==> config.mk <==
export PLATFORM = ihp-sg13g2
export DESIGN_NAME = sram_arbiter
export DESIGN_NICKNAME = d
export VERILOG_FILES = /design/src/rtl/sram_arbiter.sv
export SDC_FILE = /design/constraint.sdc
export NUM_CORES = 1
export LEC_CHECK = 0
export ABC_AREA = 1
export BUFFER_PORTS_ARGS = -buffer_cell sg13g2_buf_1
export CAP_MARGIN = 20
export CORE_ASPECT_RATIO = 0.6
export CORE_MARGIN = 30
export CORE_UTILIZATION = 51
export CTS_BUF_LIST = sg13g2_buf_2 sg13g2_buf_4 sg13g2_buf_8
export DETAILED_ROUTE_END_ITERATION = 16
export PLACE_DENSITY = 0.83
export SYNTH_ARGS = -nofsm -noshare
export SYNTH_HDL_FRONTEND = slang
export SYNTH_SLANG_ARGS = --single-unit
==> constraint.sdc <==
create_clock -name clk -period 1.05 [get_ports clk]
set_input_delay 0.105 -clock clk [delete_from_list [all_inputs] [get_ports clk]]
set_output_delay 0.105 -clock clk [all_outputs]
set_load 0.03 [all_outputs]
==> src/rtl/sram_arbiter.sv <==
// Round-robin arbiter between a fetch port and a data port in front of a single-port SRAM.
// One request in flight; each access runs IDLE -> ACCESS -> WAIT -> RESP.
module sram_arbiter #(
    parameter int ADDR_WIDTH = 7,
    parameter int DATA_WIDTH = 32,
    localparam int BE_WIDTH = DATA_WIDTH / 8
) (
    input  logic                  clk,
    input  logic                  reset,
    input  logic                  if_req_valid,
    output logic                  if_req_ready,
    input  logic [ADDR_WIDTH-1:0] if_req_addr,
    output logic                  if_rsp_valid,
    input  logic                  if_rsp_ready,
    output logic [DATA_WIDTH-1:0] if_rsp_rdata,
    input  logic                  d_req_valid,
    output logic                  d_req_ready,
    input  logic                  d_req_we,
    input  logic [ADDR_WIDTH-1:0] d_req_addr,
    input  logic [BE_WIDTH-1:0]   d_req_be,
    input  logic [DATA_WIDTH-1:0] d_req_wdata,
    output logic                  d_rsp_valid,
    input  logic                  d_rsp_ready,
    output logic [DATA_WIDTH-1:0] d_rsp_rdata,
    output logic [ADDR_WIDTH-1:0] sram_addr_sel,
    output logic [BE_WIDTH-1:0]   sram_byte_sel,
    output logic                  sram_read_enable,
    output logic                  sram_write_enable,
    output logic [DATA_WIDTH-1:0] sram_datain,
    input  logic [DATA_WIDTH-1:0] sram_dataout
);

    typedef enum logic [1:0] {
        IDLE   = 2'd0,
        ACCESS = 2'd1,
        WAIT   = 2'd2,
        RESP   = 2'd3
    } state_t;

    state_t                state, state_next;
    logic                  last_grant;   // 1 = data port won last
    logic                  owner;        // 1 = data port owns the access in flight
    logic                  req_we;
    logic [ADDR_WIDTH-1:0] req_addr;
    logic [BE_WIDTH-1:0]   req_be;
    logic [DATA_WIDTH-1:0] req_wdata;
    logic [DATA_WIDTH-1:0] rsp_data;
    logic                  pick_data;
    logic                  idle_open;
    logic                  accept;
    logic                  rsp_hs;

    assign idle_open = (state == IDLE) && !reset;
    assign pick_data = d_req_valid && (!if_req_valid || !last_grant);
    assign accept    = idle_open && (if_req_valid || d_req_valid);
    assign rsp_hs    = owner ? d_rsp_ready : if_rsp_ready;

    always_ff @(posedge clk) begin
        if (reset) begin
            state <= IDLE;
        end else begin
            state <= state_next;
        end
    end

    always_comb begin
        state_next = state;
        case (state)
            IDLE:    if (accept) state_next = ACCESS;
            ACCESS:  state_next = WAIT;
            WAIT:    state_next = RESP;
            RESP:    if (rsp_hs) state_next = IDLE;
            default: state_next = IDLE;
        endcase
    end

    always_comb begin
        if_req_ready      = idle_open && if_req_valid && !pick_data;
        d_req_ready       = idle_open && pick_data;
        if_rsp_valid      = 1'b0;
        if_rsp_rdata      = '0;
        d_rsp_valid       = 1'b0;
        d_rsp_rdata       = '0;
        sram_addr_sel     = '0;
        sram_byte_sel     = '0;
        sram_read_enable  = 1'b0;
        sram_write_enable = 1'b0;
        sram_datain       = '0;
        case (state)
            ACCESS: begin
                sram_addr_sel     = req_addr;
                sram_read_enable  = !req_we;
                sram_write_enable = req_we;
                sram_byte_sel     = req_we ? req_be : '1;
                sram_datain       = req_we ? req_wdata : '0;
            end
            RESP: begin
                if (owner) begin
                    d_rsp_valid = 1'b1;
                    d_rsp_rdata = rsp_data;
                end else begin
                    if_rsp_valid = 1'b1;
                    if_rsp_rdata = rsp_data;
                end
            end
            default: ;
        endcase
    end

    always_ff @(posedge clk) begin
        if (reset) begin
            last_grant <= 1'b1;
            owner      <= 1'b0;
            req_we     <= 1'b0;
            req_addr   <= '0;
            req_be     <= '0;
            req_wdata  <= '0;
            rsp_data   <= '0;
        end else begin
            if (accept) begin
                last_grant <= pick_data;
                owner      <= pick_data;
                req_we     <= pick_data && d_req_we;
                req_addr   <= pick_data ? d_req_addr : if_req_addr;
                req_be     <= pick_data ? d_req_be : '0;
                req_wdata  <= pick_data ? d_req_wdata : '0;
            end
            // Write acks carry zero data; reads capture the SRAM output one cycle after ACCESS.
            if (state == WAIT) begin
                rsp_data <= req_we ? '0 : sram_dataout;
            end
        end
    end

endmodule

==> results of run 1 <==
area by class of cell:
| cell class | instances | area [sq um] |
|---|---|---|
| clock buffers | 17 | 401 |
| multi-input cells | 381 | 3900 |
| flip-flops and latches | 80 | 3920 |
| repair buffers | 321 | 5150 |
| tie cells | 80 | 581 |
| fillers | 269 | 787 |
| inverters | 46 | 270 |
sequential cells by signal, indices dropped and copies added (netlist names):
signal and cells:
rsp_data 32, req_wdata 32, state 2, owner 1, req_addr 7, last_grant 1, req_be 4, req_we 1
stage by stage:
stage / cell area (sq um) / utilization
2_1_floorplan: 8370 / -
3_3_place_gp: 10100 / 0.675
3_5_place_dp: 10100 / 0.675
4_1_cts: 11400 / 0.762
5_1_grt: 14200 / 0.948
6_report: 14200 / 0.948
metal layers:
layer / up-vias / GRT usage / wire length [microns]
Metal4: 8 / 0.00142 / 4080
Metal1: 2505 / - / -
Metal5: - / 0 / 63
Metal2: 2858 / 0.228 / 17900
Metal3: 494 / 0.140 / 12700
cell usage in the layout (no fill, tap or decap), drive strengths merged, types with 37 or more instances in the layout:
cell type and instances:
a21oi 77, tiehi 80, nor2b 42, nor2 106
dfrbpq 80, buf 338, nand3 48, inv 46
nand2 57, nor3 37
kinds of logic after synthesis:
family	synth area share
compound gates	0.0908
buf+inv	0.0892
flops	0.503
other cells	0.000931
simple gates	0.316
report_power, final:
part | total [mW] | internal [mW] | switching (mW)
Clock | 2.04 | 1.18 | 0.861
Combinational | 1.56 | 0.736 | 0.821
Sequential | 4.50 | 4.40 | 0.101
critical path: stages, from the launching register on:
cell and delay [ns]:
sg13g2_dfrbpq_2 0.20, sg13g2_buf_8 0.08, sg13g2_nand2b_2 0.12, sg13g2_nor2_2 0.10, sg13g2_inv_2 0.07, sg13g2_buf_8 0.11, sg13g2_buf_16 0.09, sg13g2_nor2b_1 0.10
sg13g2_buf_2 0.16
worst min-delay path by stage:
stage                         start       endpoint  slack (ns)  depth (start not counted)
floorplan               d_req_be[0]      req_be[0]        0.23                          2
global placement        req_addr[0]    req_addr[0]        0.28                          2
detailed placement     req_wdata[1]   req_wdata[1]        0.29                          2
CTS                 d_req_wdata[14]  req_wdata[14]        0.05                          3
global route        d_req_wdata[29]  req_wdata[29]        0.06                          3
finish              d_req_wdata[16]  req_wdata[16]        0.07                          3
timing repair:
| item | CTS | global route |
|---|---|---|
| pin swaps | 9 | 46 |
| endpoints found under the setup margin | 115 | 186 |
| setup buffers | 19 | 19 |
| gates resized for setup | 207 | 393 |
| hold buffers | 0 | 0 |
==> impl_metrics.prom, run 1 <==
# TYPE chip_impl_metric gauge
chip_impl_info{name="run_status",value="complete, but fails checks"} 1
chip_impl_info{name="failed_checks",value="fanout limit, setup timing"} 1
chip_impl_metric{name="final-hold-violation-count",unit=""} 0
chip_impl_metric{name="post-route-drc-count",unit=""} 0
chip_impl_metric{name="gp_congestion",unit=""} 0.603
chip_impl_metric{name="yosys.cell_types.count",unit=""} 18
chip_impl_metric{name="synthesis.area_per_instance",unit="sq um"} 14.1
chip_impl_metric{name="clock_latency",unit="ns"} 0.23
chip_impl_metric{name="drive_gt1_frac",unit=""} 0.405
chip_impl_info{name="r2r-end",value="req_wdata[4]"} 1
chip_impl_info{name="min_path_type",value="in -> reg"} 1
chip_impl_metric{name="fin_hold_ws",unit="ns"} 0.0741
chip_impl_info{name="top_post_synthesis_cells_by_area",value="sg13g2_dfrbpq_1 50%, sg13g2_nor2_1 9.9%, sg13g2_a21oi_1 9.0%"} 1
chip_impl_metric{name="ys.warnings.count",unit=""} 1
chip_impl_metric{name="initial_utilization",unit=""} 0.519
chip_impl_metric{name="grt_first_pass_wirelength",unit="mm"} 34.8
chip_impl_metric{name="die_area",unit="sq mm"} 0.0342
chip_impl_metric{name="clk_path_buf_depth",unit=""} 2
chip_impl_info{name="root_buffer",value="sg13g2_buf_8"} 1
chip_impl_metric{name="buffer_ports.inserted",unit=""} 201
chip_impl_metric{name="total_iterations_of_the_first_detailed_routing_run",unit=""} 5
chip_impl_metric{name="power.static_leakage",unit="nW"} 255
chip_impl_metric{name="top_level_ports",unit=""} 202
chip_impl_metric{name="fmax",unit="MHz"} 734
chip_impl_metric{name="peakVddDrop",unit="mV"} 7.06
chip_impl_metric{name="fp.coreArea",unit="sq mm"} 0.0150
chip_impl_metric{name="worstPathMaxFanout",unit=""} 8
chip_impl_metric{name="cap_viol_max_count",unit=""} 0
chip_impl_metric{name="part_of_the_yosys_area_used_for_sequential_elements",unit=""} 0.503
chip_impl_metric{name="gr_overflow_total",unit=""} 0
chip_impl_info{name="rsz_0062_raised_after_global_routing",value="true"} 1
chip_impl_metric{name="grt_util_all_layers",unit=""} 0.0900
chip_impl_info{name="worst_setup_path_start_kind",value="flip-flop"} 1
chip_impl_info{name="crit_path_end_kind",value="output port"} 1
chip_impl_info{name="reg2reg_from",value="state[1]"} 1
chip_impl_metric{name="wire_per_inst",unit="microns"} 37.6
chip_impl_metric{name="hpwl",unit="mm"} 19.3
chip_impl_metric{name="syn_to_final_growth",unit="%"} 82.6
chip_impl_metric{name="via_count",unit=""} 5865
chip_impl_metric{name="final_critical_path_setup_slack",unit="ns"} -0.312
chip_impl_metric{name="worst_slew_margin_rel",unit=""} 0.897
chip_impl_metric{name="grt_pass1_vias",unit=""} 4944
chip_impl_metric{name="preCtsSetupSlack",unit="ns"} -0.0115
chip_impl_metric{name="antenna_violating_nets_post_route",unit=""} 0
chip_impl_info{name="synth_top_area_cell",value="sg13g2_dfrbpq_1"} 1
chip_impl_metric{name="iteration_0_drc_markers",unit=""} 666
chip_impl_metric{name="die-width",unit="microns"} 220
chip_impl_metric{name="drv_fanout",unit=""} 1
chip_impl_info{name="startpoint",value="state[1]"} 1
chip_impl_info{name="ys_top_cells_by_count",value="106 x sg13g2_nor2_1, 80 x sg13g2_dfrbpq_1, 77 x sg13g2_a21oi_1"} 1
chip_impl_metric{name="cts_num_sinks",unit=""} 80
chip_impl_metric{name="synth_top_area_share",unit=""} 0.503
chip_impl_metric{name="antenna_found_initial",unit=""} 0
chip_impl_info{name="critPathCapture",value="sram_datain[9]"} 1
chip_impl_metric{name="reg2regPathDepth",unit=""} 8
chip_impl_metric{name="tightestPinTransition",unit="ns"} 0.259
chip_impl_metric{name="layout.cells.non_filler",unit=""} 925
chip_impl_metric{name="layout_worst_path_cycle_share",unit=""} 1.30
chip_impl_metric{name="cts-buffers-inserted",unit=""} 17
chip_impl_metric{name="clk_transition_reported_paths",unit="ns"} 0.03
chip_impl_metric{name="place.detailed.instances",unit=""} 873
chip_impl_metric{name="reg2reg_setup_slack",unit="ns"} -0.24
chip_impl_metric{name="cp.arrival",unit="ns"} 1.26
chip_impl_metric{name="fin_nets",unit=""} 1016
chip_impl_metric{name="routed_wirelength",unit="mm"} 34.8
chip_impl_metric{name="cts-htree-levels",unit=""} 4
chip_impl_metric{name="setup_viol_count_final",unit=""} 188
chip_impl_info{name="worst_setup_path_class",value="reg -> out"} 1
chip_impl_metric{name="largest_clock_skew_in_the_final_design",unit="ns"} 0.00378
chip_impl_metric{name="slew_limit_fails",unit=""} 0
chip_impl_metric{name="well_tap_count",unit=""} 0
chip_impl_info{name="synth-main-ff-cell",value="sg13g2_dfrbpq_1"} 1
chip_impl_metric{name="finalWorstPathRequiredPeriod",unit="ns"} 1.36
chip_impl_metric{name="total_negative_setup_slack",unit="ns"} -28.78
chip_impl_metric{name="num_rows",unit=""} 25
chip_impl_metric{name="post_synth_inst_count",unit=""} 552
chip_impl_metric{name="grt_start_max_net_pins",unit=""} 17
chip_impl_metric{name="post-layout-total-power",unit="mW"} 8.10
chip_impl_info{name="most_frequent_cell_after_synthesis",value="sg13g2_nor2_1"} 1
chip_impl_metric{name="syn_area",unit="sq mm"} 0.00779
chip_impl_metric{name="p_per_area",unit="mW/mm^2"} 569
chip_impl_metric{name="num_antenna_cells",unit=""} 0
chip_impl_metric{name="routed_via_density",unit=""} 6.34
chip_impl_info{name="clock_tree_from_tritoncts",value="built"} 1
chip_impl_metric{name="postSynthRegisterBits",unit=""} 80
chip_impl_metric{name="floorplan.die.height",unit="microns"} 156
chip_impl_metric{name="worst_path_required_time",unit="ns"} 0.94
Power figures use the tool's default switching activity.
==> run 2, diff against run 1 <==
--- a/config.mk
+++ b/config.mk
@@ -6,14 +6,15 @@
 export NUM_CORES = 1
 export LEC_CHECK = 0
 export ABC_AREA = 1
-export BUFFER_PORTS_ARGS = -buffer_cell sg13g2_buf_1
 export CAP_MARGIN = 20
 export CORE_ASPECT_RATIO = 0.6
 export CORE_MARGIN = 30
-export CORE_UTILIZATION = 51
+export CORE_UTILIZATION = 40
 export CTS_BUF_LIST = sg13g2_buf_2 sg13g2_buf_4 sg13g2_buf_8
+export CTS_CLUSTER_DIAMETER = 200
 export DETAILED_ROUTE_END_ITERATION = 16
-export PLACE_DENSITY = 0.83
+export DONT_BUFFER_PORTS = 1
+export PLACE_DENSITY = 0.55
 export SYNTH_ARGS = -nofsm -noshare
 export SYNTH_HDL_FRONTEND = slang
 export SYNTH_SLANG_ARGS = --single-unit
==> run 2 against run 1 <==
  * Critical path depth shrank 1
  * Global-route usage shrank 1.1 points
  * Clock skew grew 0.00063 ns
  * Fmax grew 10%
  * Non-clock buffer count shrank 78
  * Largest power group unchanged
  * Largest cell class unchanged
  * Clock power shrank 4%
  * Core utilization shrank 22 points
  * Setup slack gained 0.13 ns
  * Via count shrank 23%
  * Total power shrank 4.0%
  * The run ends with hold timing, fanout limit, setup timing unresolved
==> impl_metrics.prom, run 2 (synthesized netlist as in run 1, its figures left out) <==
# TYPE chip_impl_metric gauge
chip_impl_info{name="run_status",value="complete, but fails checks"} 1
chip_impl_info{name="failed_checks",value="hold timing, fanout limit, setup timing"} 1
chip_impl_metric{name="postPlaceCellArea",unit="sq mm"} 0.0107
chip_impl_metric{name="grt_pass1_vias",unit=""} 4589
chip_impl_metric{name="clock_latency",unit="ns"} 0.23
chip_impl_metric{name="final_critical_path_setup_slack",unit="ns"} -0.184
chip_impl_metric{name="post-layout-total-power",unit="mW"} 7.78
chip_impl_metric{name="grt_start_max_net_pins",unit=""} 74
chip_impl_metric{name="die_area",unit="sq mm"} 0.0404
chip_impl_info{name="crit_path_end_kind",value="output port"} 1
chip_impl_info{name="root_buffer",value="sg13g2_buf_8"} 1
chip_impl_metric{name="cts-htree-levels",unit=""} 4
chip_impl_metric{name="grt_util_all_layers",unit=""} 0.0792
chip_impl_metric{name="metal2_usage",unit=""} 0.209
chip_impl_metric{name="comb_power_share",unit=""} 0.172
chip_impl_metric{name="use_metal3",unit=""} 0.117
chip_impl_metric{name="antenna_found_initial",unit=""} 0
chip_impl_metric{name="fin_nets",unit=""} 938
chip_impl_metric{name="tightestPinTransition",unit="ns"} 0.231
chip_impl_info{name="worst_setup_path_start_kind",value="flip-flop"} 1
chip_impl_metric{name="top_level_ports",unit=""} 202
chip_impl_metric{name="buffer_ports.inserted",unit=""} 0
chip_impl_metric{name="num_rows",unit=""} 28
chip_impl_metric{name="fmax",unit="MHz"} 810
chip_impl_metric{name="cap_viol_max_count",unit=""} 0
chip_impl_metric{name="initial_utilization",unit=""} 0.410
chip_impl_metric{name="grt_use_metal4",unit=""} 0.00172
chip_impl_metric{name="p_int",unit="mW"} 6.29
chip_impl_metric{name="largest_clock_skew_in_the_final_design",unit="ns"} 0.00441
chip_impl_metric{name="power.static_leakage",unit="nW"} 495
chip_impl_metric{name="final_cell_area",unit="sq mm"} 0.0139
chip_impl_metric{name="gr_overflow_total",unit=""} 0
chip_impl_metric{name="p_seq_frac",unit=""} 0.576
chip_impl_metric{name="fp.coreArea",unit="sq mm"} 0.0190
chip_impl_info{name="layout.cells.most_common_list",value="155 x sg13g2_buf_8, 80 x sg13g2_tiehi, 77 x sg13g2_dfrbpq_1, 70 x sg13g2_nor2_2, 59 x sg13g2_a21oi_1"} 1
chip_impl_metric{name="share_clk_of_total_power",unit=""} 0.252
chip_impl_metric{name="floorplan.die.height",unit="microns"} 168
chip_impl_info{name="grt_busiest_layer",value="Metal2"} 1
chip_impl_metric{name="final-hold-violation-count",unit=""} 25
chip_impl_metric{name="peakVddDrop",unit="mV"} 4.81
chip_impl_metric{name="max_stage_delay",unit="ns"} 0.20
chip_impl_metric{name="sw_frac_of_total",unit=""} 0.191
chip_impl_metric{name="fillerInstances",unit=""} 779
chip_impl_info{name="min_path_type",value="in -> reg"} 1
chip_impl_info{name="worst_setup_path_class",value="reg -> out"} 1
chip_impl_metric{name="antenna_violating_nets_post_route",unit=""} 0
chip_impl_info{name="timing.critical_path.slowest_stage_cell",value="sg13g2_dfrbpq_2"} 1
chip_impl_metric{name="clk_transition_reported_paths",unit="ns"} 0.03
chip_impl_metric{name="drv_fanout",unit=""} 2
chip_impl_info{name="path_delay_family",value="buffers and inverters"} 1
chip_impl_metric{name="post-route-drc-count",unit=""} 0
chip_impl_metric{name="total_iterations_of_the_first_detailed_routing_run",unit=""} 4
chip_impl_metric{name="gp_congestion",unit=""} 0.588
chip_impl_metric{name="slew_limit_fails",unit=""} 0
chip_impl_metric{name="hpwl",unit="mm"} 19.1
chip_impl_metric{name="die-width",unit="microns"} 240
chip_impl_metric{name="fin_hold_ws",unit="ns"} -0.0519
chip_impl_metric{name="syn_to_final_growth",unit="%"} 77.8
chip_impl_metric{name="cts_num_sinks",unit=""} 80
chip_impl_metric{name="worst_slew_margin_rel",unit=""} 0.908
chip_impl_info{name="rsz_0062_raised_after_global_routing",value="true"} 1
chip_impl_info{name="biggestRegsByFlops",value="req_wdata x32, rsp_data x32, req_addr x7"} 1
chip_impl_metric{name="grt_first_pass_wirelength",unit="mm"} 35.7
chip_impl_metric{name="drive_gt1_frac",unit=""} 0.405
chip_impl_metric{name="worst-path-buf-inv",unit=""} 4
chip_impl_metric{name="finalWorstPathRequiredPeriod",unit="ns"} 1.23
chip_impl_metric{name="setup_viol_count_final",unit=""} 170
chip_impl_metric{name="cp.arrival",unit="ns"} 1.13
chip_impl_metric{name="layout_worst_path_cycle_share",unit=""} 1.18
chip_impl_metric{name="well_tap_count",unit=""} 0
chip_impl_metric{name="p_sw",unit="mW"} 1.49
chip_impl_metric{name="worst_path_required_time",unit="ns"} 0.94
chip_impl_metric{name="via_count",unit=""} 4501
chip_impl_metric{name="iteration_0_drc_markers",unit=""} 222
chip_impl_metric{name="routed_wirelength",unit="mm"} 25.8
chip_impl_info{name="timing.critical_path.cells",value="buf_8, nand2b_2, nor2_2, inv_4, buf_16, nor2b_1, buf_2"} 1
chip_impl_metric{name="clk_path_buf_depth",unit=""} 2
chip_impl_metric{name="cts-buffers-inserted",unit=""} 17
chip_impl_info{name="clock_tree_from_tritoncts",value="built"} 1
chip_impl_metric{name="routed_via_density",unit=""} 5.31
chip_impl_metric{name="area.sequential",unit="sq mm"} 0.00392
chip_impl_metric{name="p_per_area",unit="mW/mm^2"} 561
chip_impl_metric{name="multiInputGateArea",unit="sq mm"} 0.00373
chip_impl_metric{name="worstPathMaxFanout",unit=""} 8
chip_impl_metric{name="wire_per_inst",unit="microns"} 30.5
chip_impl_info{name="mostFrequentLayoutCell",value="sg13g2_buf_8"} 1
chip_impl_metric{name="num_antenna_cells",unit=""} 0
[run 2: cell count changes in the layout (fill, tap and decap cells not counted), sizes merged]
cell,before,now
dlygate4sd3,0,39
buf,338,221
[run 2: repair_timing]
item,in CTS,in global routing
hold buffers,3,37
pin swaps,11,10
cloned,0,0
endpoints found under the hold margin,62,49
endpoints found under the setup margin,137,190
setup buffers,25,17
gates resized for setup,215,101
[run 2: cell type report]
cell class	instances	share of cell area
Clock buffer	17	0.0289
Multi-Input combinational cell	381	0.269
Inverter	46	0.0196
Sequential cell	80	0.283
Timing Repair Buffer	243	0.357
Tie cell	80	0.0419
[run 2: final timing paths]
kind | startpoint | to | slack [ns] | depth (start not counted)
worst max-delay path | state[1] | sram_datain[21] | -0.18 | 7
worst min-delay path | reset | rsp_data[19] | -0.05 | 1
worst max register to register | state[1] | req_wdata[12] | -0.14 | 10
worst min register to register | req_addr[2] | req_addr[2] | 0.29 | 2
[run 2: metrics by stage]
step | worst slack, ns | utilization | setup TNS [ns] | std cells
3_3_place_gp | 0.00642 | 0.564 | 0 | 770
2_1_floorplan | -0.0955 | - | -5.73 | 631
4_1_cts | -0.139 | 0.658 | -12.03 | 814
6_report | -0.184 | 0.729 | -16.01 | 847
3_5_place_dp | -0.0317 | 0.564 | -0.509 | 770
5_1_grt | -0.245 | 0.729 | -26.17 | 847
[run 2: power by group through the flow]
stage | Combinational, mW | Sequential, mW | Clock [mW]
after floorplan | 0.540 | 4.49 | 0
after global placement | 0.787 | 4.50 | 0
after detailed placement | 0.806 | 4.50 | 0
after CTS | 1.05 | 4.47 | 2.00
after global routing | 1.43 | 4.49 | 2.11
final | 1.34 | 4.48 | 1.96
[run 2: layer usage]
| layer | routed length (microns) | part of all wire | vias up |
|---|---|---|---|
| Metal1 | - | - | 2338 |
| Metal3 | 10300 | 0.40 | 101 |
| Metal4 | 857 | 0.033 | 2 |
| Metal5 | 7 | 0.00027 | - |
| Metal2 | 14700 | 0.57 | 2060 |
==> run 3, diff against run 2 <==
--- a/config.mk
+++ b/config.mk
@@ -9,12 +9,12 @@
 export CAP_MARGIN = 20
 export CORE_ASPECT_RATIO = 0.6
 export CORE_MARGIN = 30
-export CORE_UTILIZATION = 40
+export CORE_UTILIZATION = 60
 export CTS_BUF_LIST = sg13g2_buf_2 sg13g2_buf_4 sg13g2_buf_8
 export CTS_CLUSTER_DIAMETER = 200
 export DETAILED_ROUTE_END_ITERATION = 16
 export DONT_BUFFER_PORTS = 1
-export PLACE_DENSITY = 0.55
+export PLACE_DENSITY = 0.78
 export SYNTH_ARGS = -nofsm -noshare
 export SYNTH_HDL_FRONTEND = slang
 export SYNTH_SLANG_ARGS = --single-unit
==> constraint.sdc (replaced) <==
create_clock -name clk -period 1.35 [get_ports clk]
set_input_delay 0.135 -clock clk [delete_from_list [all_inputs] [get_ports clk]]
set_output_delay 0.135 -clock clk [all_outputs]
set_load 0.03 [all_outputs]
==> run 3 against run 2 <==
  * The flow finishes with violations (hold timing, fanout limit)
  * Sequential cell count did not move
  * Setup slack improved by 0.24 ns
  * Combinational power fell by 59%
  * Final area fell by 22%
  * Worst hold slack improved by 0.030 ns
  * Core utilization rose by 12 points
  * Sequential share of layout area rose by 7.8 points
  * Final cell count fell by 9.1%
  * Total power fell by 28%
  * Register-to-register slack improved by 0.36 ns
  * Critical path type unchanged
  * Critical endpoint is now sram_datain[6]
==> impl_metrics.prom, run 3 (synthesized netlist as in run 1, its figures left out) <==
# TYPE chip_impl_metric gauge
chip_impl_info{name="run_status",value="complete, but fails checks"} 1
chip_impl_info{name="failed_checks",value="hold timing, fanout limit"} 1
chip_impl_metric{name="grt_util_all_layers",unit=""} 0.0979
chip_impl_metric{name="hpwl",unit="mm"} 19.1
chip_impl_metric{name="final_cell_area",unit="sq mm"} 0.0109
chip_impl_metric{name="grt_pass1_vias",unit=""} 4268
chip_impl_metric{name="total_iterations_of_the_first_detailed_routing_run",unit=""} 4
chip_impl_metric{name="wire_per_inst",unit="microns"} 30.8
chip_impl_metric{name="setup_viol_count_final",unit=""} 0
chip_impl_info{name="worst_setup_path_start_kind",value="flip-flop"} 1
chip_impl_metric{name="place.detailed.instances",unit=""} 746
chip_impl_metric{name="grt_use_metal4",unit=""} 0.00231
chip_impl_metric{name="post-layout-total-power",unit="mW"} 5.58
chip_impl_metric{name="worst-path-buf-inv",unit=""} 3
chip_impl_metric{name="post-route-drc-count",unit=""} 0
chip_impl_metric{name="die_area",unit="sq mm"} 0.0307
chip_impl_metric{name="cts-buffers-inserted",unit=""} 17
chip_impl_metric{name="fin_hold_ws",unit="ns"} -0.0216
chip_impl_metric{name="floorplan.die.height",unit="microns"} 148
chip_impl_metric{name="worst_slew_margin_rel",unit=""} 0.865
chip_impl_metric{name="largest_clock_skew_in_the_final_design",unit="ns"} 0.00598
chip_impl_metric{name="slew_limit_fails",unit=""} 0
chip_impl_metric{name="well_tap_count",unit=""} 0
chip_impl_metric{name="total_negative_setup_slack",unit="ns"} 0
chip_impl_metric{name="antenna_violating_nets_post_route",unit=""} 0
chip_impl_metric{name="metal2_usage",unit=""} 0.241
chip_impl_metric{name="postPlaceCellArea",unit="sq mm"} 0.0103
chip_impl_metric{name="peakVddDrop",unit="mV"} 6.63
chip_impl_metric{name="drive_gt1_frac",unit=""} 0.192
chip_impl_metric{name="routed_via_density",unit=""} 5.66
chip_impl_metric{name="layout_worst_path_cycle_share",unit=""} 0.959
chip_impl_metric{name="cts_num_sinks",unit=""} 80
chip_impl_metric{name="finalWorstPathRequiredPeriod",unit="ns"} 1.29
chip_impl_metric{name="clk_path_buf_depth",unit=""} 2
chip_impl_metric{name="cp.arrival",unit="ns"} 1.16
chip_impl_info{name="worst_setup_path_class",value="reg -> out"} 1
chip_impl_info{name="path_delay_family",value="buffers and inverters"} 1
chip_impl_info{name="clock_tree_from_tritoncts",value="built"} 1
chip_impl_info{name="mostFrequentLayoutCell",value="sg13g2_nor2_1"} 1
chip_impl_metric{name="grt_start_max_net_pins",unit=""} 74
chip_impl_metric{name="drv_fanout",unit=""} 1
chip_impl_metric{name="postLayoutCoreUtil",unit=""} 0.850
chip_impl_metric{name="final-hold-violation-count",unit=""} 68
chip_impl_metric{name="final_critical_path_setup_slack",unit="ns"} 0.0556
chip_impl_metric{name="cap_viol_max_count",unit=""} 0
chip_impl_metric{name="layout.cells.non_filler",unit=""} 770
chip_impl_metric{name="via_count",unit=""} 4362
chip_impl_metric{name="gp_congestion",unit=""} 0.591
chip_impl_metric{name="fmax",unit="MHz"} 773
chip_impl_metric{name="tightestPinTransition",unit="ns"} 0.339
chip_impl_metric{name="worstPathMaxFanout",unit=""} 8
chip_impl_metric{name="antenna_found_initial",unit=""} 0
chip_impl_info{name="grt_busiest_layer",value="Metal2"} 1
chip_impl_metric{name="buffer_ports.inserted",unit=""} 0
chip_impl_metric{name="fp.coreArea",unit="sq mm"} 0.0128
chip_impl_metric{name="cts-htree-levels",unit=""} 4
chip_impl_info{name="timing.critical_path.slowest_stage_cell",value="sg13g2_dfrbpq_2"} 1
chip_impl_info{name="biggestRegsByFlops",value="req_wdata x32, rsp_data x32, req_addr x7"} 1
chip_impl_metric{name="p_per_area",unit="mW/mm^2"} 514
chip_impl_metric{name="top_level_ports",unit=""} 202
chip_impl_metric{name="clock_latency",unit="ns"} 0.23
chip_impl_metric{name="routed_wirelength",unit="mm"} 23.7
chip_impl_metric{name="gr_overflow_total",unit=""} 0
chip_impl_metric{name="num_antenna_cells",unit=""} 0
chip_impl_info{name="root_buffer",value="sg13g2_buf_8"} 1
chip_impl_metric{name="preCtsSetupSlack",unit="ns"} 0.103
chip_impl_info{name="min_path_type",value="in -> reg"} 1
chip_impl_metric{name="initial_utilization",unit=""} 0.610
chip_impl_metric{name="fin_nets",unit=""} 861
chip_impl_metric{name="num_rows",unit=""} 23
chip_impl_metric{name="power.static_leakage",unit="nW"} 220
chip_impl_metric{name="syn_to_final_growth",unit="%"} 39.3
chip_impl_metric{name="grt_first_pass_wirelength",unit="mm"} 33.1
chip_impl_metric{name="clk_transition_reported_paths",unit="ns"} 0.03
chip_impl_metric{name="use_metal3",unit=""} 0.157
chip_impl_metric{name="holdBufCountCts",unit=""} 0
chip_impl_info{name="layout.cells.most_common_list",value="102 x sg13g2_nor2_1, 88 x sg13g2_buf_8, 80 x sg13g2_tiehi, 77 x sg13g2_a21oi_1, 77 x sg13g2_dfrbpq_1"} 1
chip_impl_metric{name="max_stage_delay",unit="ns"} 0.20
chip_impl_info{name="timing.critical_path.cells",value="nand2b_1, nor2_1, inv_2, buf_4, nor2b_1, buf_8"} 1
chip_impl_info{name="crit_path_end_kind",value="output port"} 1
chip_impl_metric{name="die-width",unit="microns"} 207
chip_impl_metric{name="iteration_0_drc_markers",unit=""} 328
chip_impl_info{name="rsz_0062_raised_after_global_routing",value="true"} 1
chip_impl_metric{name="worst_path_required_time",unit="ns"} 1.22
==> run 3: cell types whose count changed in the layout (fill, tap and decap cells not counted), sizes merged <==
cell / before / now
buf: 221 / 183
dlygate4sd3: 39 / 0
==> run 3: report_power, final <==
group	internal (mW)	switching [mW]	total [mW]
sequential	3.43	0.0656	3.49
clock	0.915	0.621	1.54
combinational	0.188	0.368	0.556
total	4.53	1.05	5.58
==> run 3: final timing paths <==
kind,depth (start not counted),startpoint,slack (ns),end
min reg2reg,2,req_wdata[28],0.29,req_wdata[28]
max,6,state[1],0.06,sram_datain[6]
max reg2reg,5,state[1],0.22,req_wdata[8]
min,1,reset,-0.02,req_wdata[5]
==> run 3: per-layer routing <==
layer,wire [microns],vias up
Metal1,-,2179
Metal2,12200,2020
Metal3,10500,161
Metal4,1080,2
Metal5,3,-
==> run 3: timing repair <==
item | in CTS | in global routing
pin swaps | 0 | 0
endpoints found under the setup margin | 57 | 65
setup buffers | 0 | 7
gates resized for setup | 13 | 15
==> run 3: worst register-to-register path, stage delays in order, from the launching register on <==
cell             delay [ns]
sg13g2_dfrbpq_2        0.20
sg13g2_nor3_2          0.14
sg13g2_buf_1           0.19
sg13g2_buf_1           0.20
sg13g2_nand3_1         0.16
sg13g2_a21oi_1         0.12
==> run 3: area by class of cell <==
cell class | count | area, sq um
Tie cell | 80 | 581
Inverter | 46 | 263
Timing Repair Buffer | 166 | 2470
Sequential cell | 80 | 3920
Multi-Input combinational cell | 381 | 3210
Fill cell | 464 | 1920
Clock buffer | 17 | 401
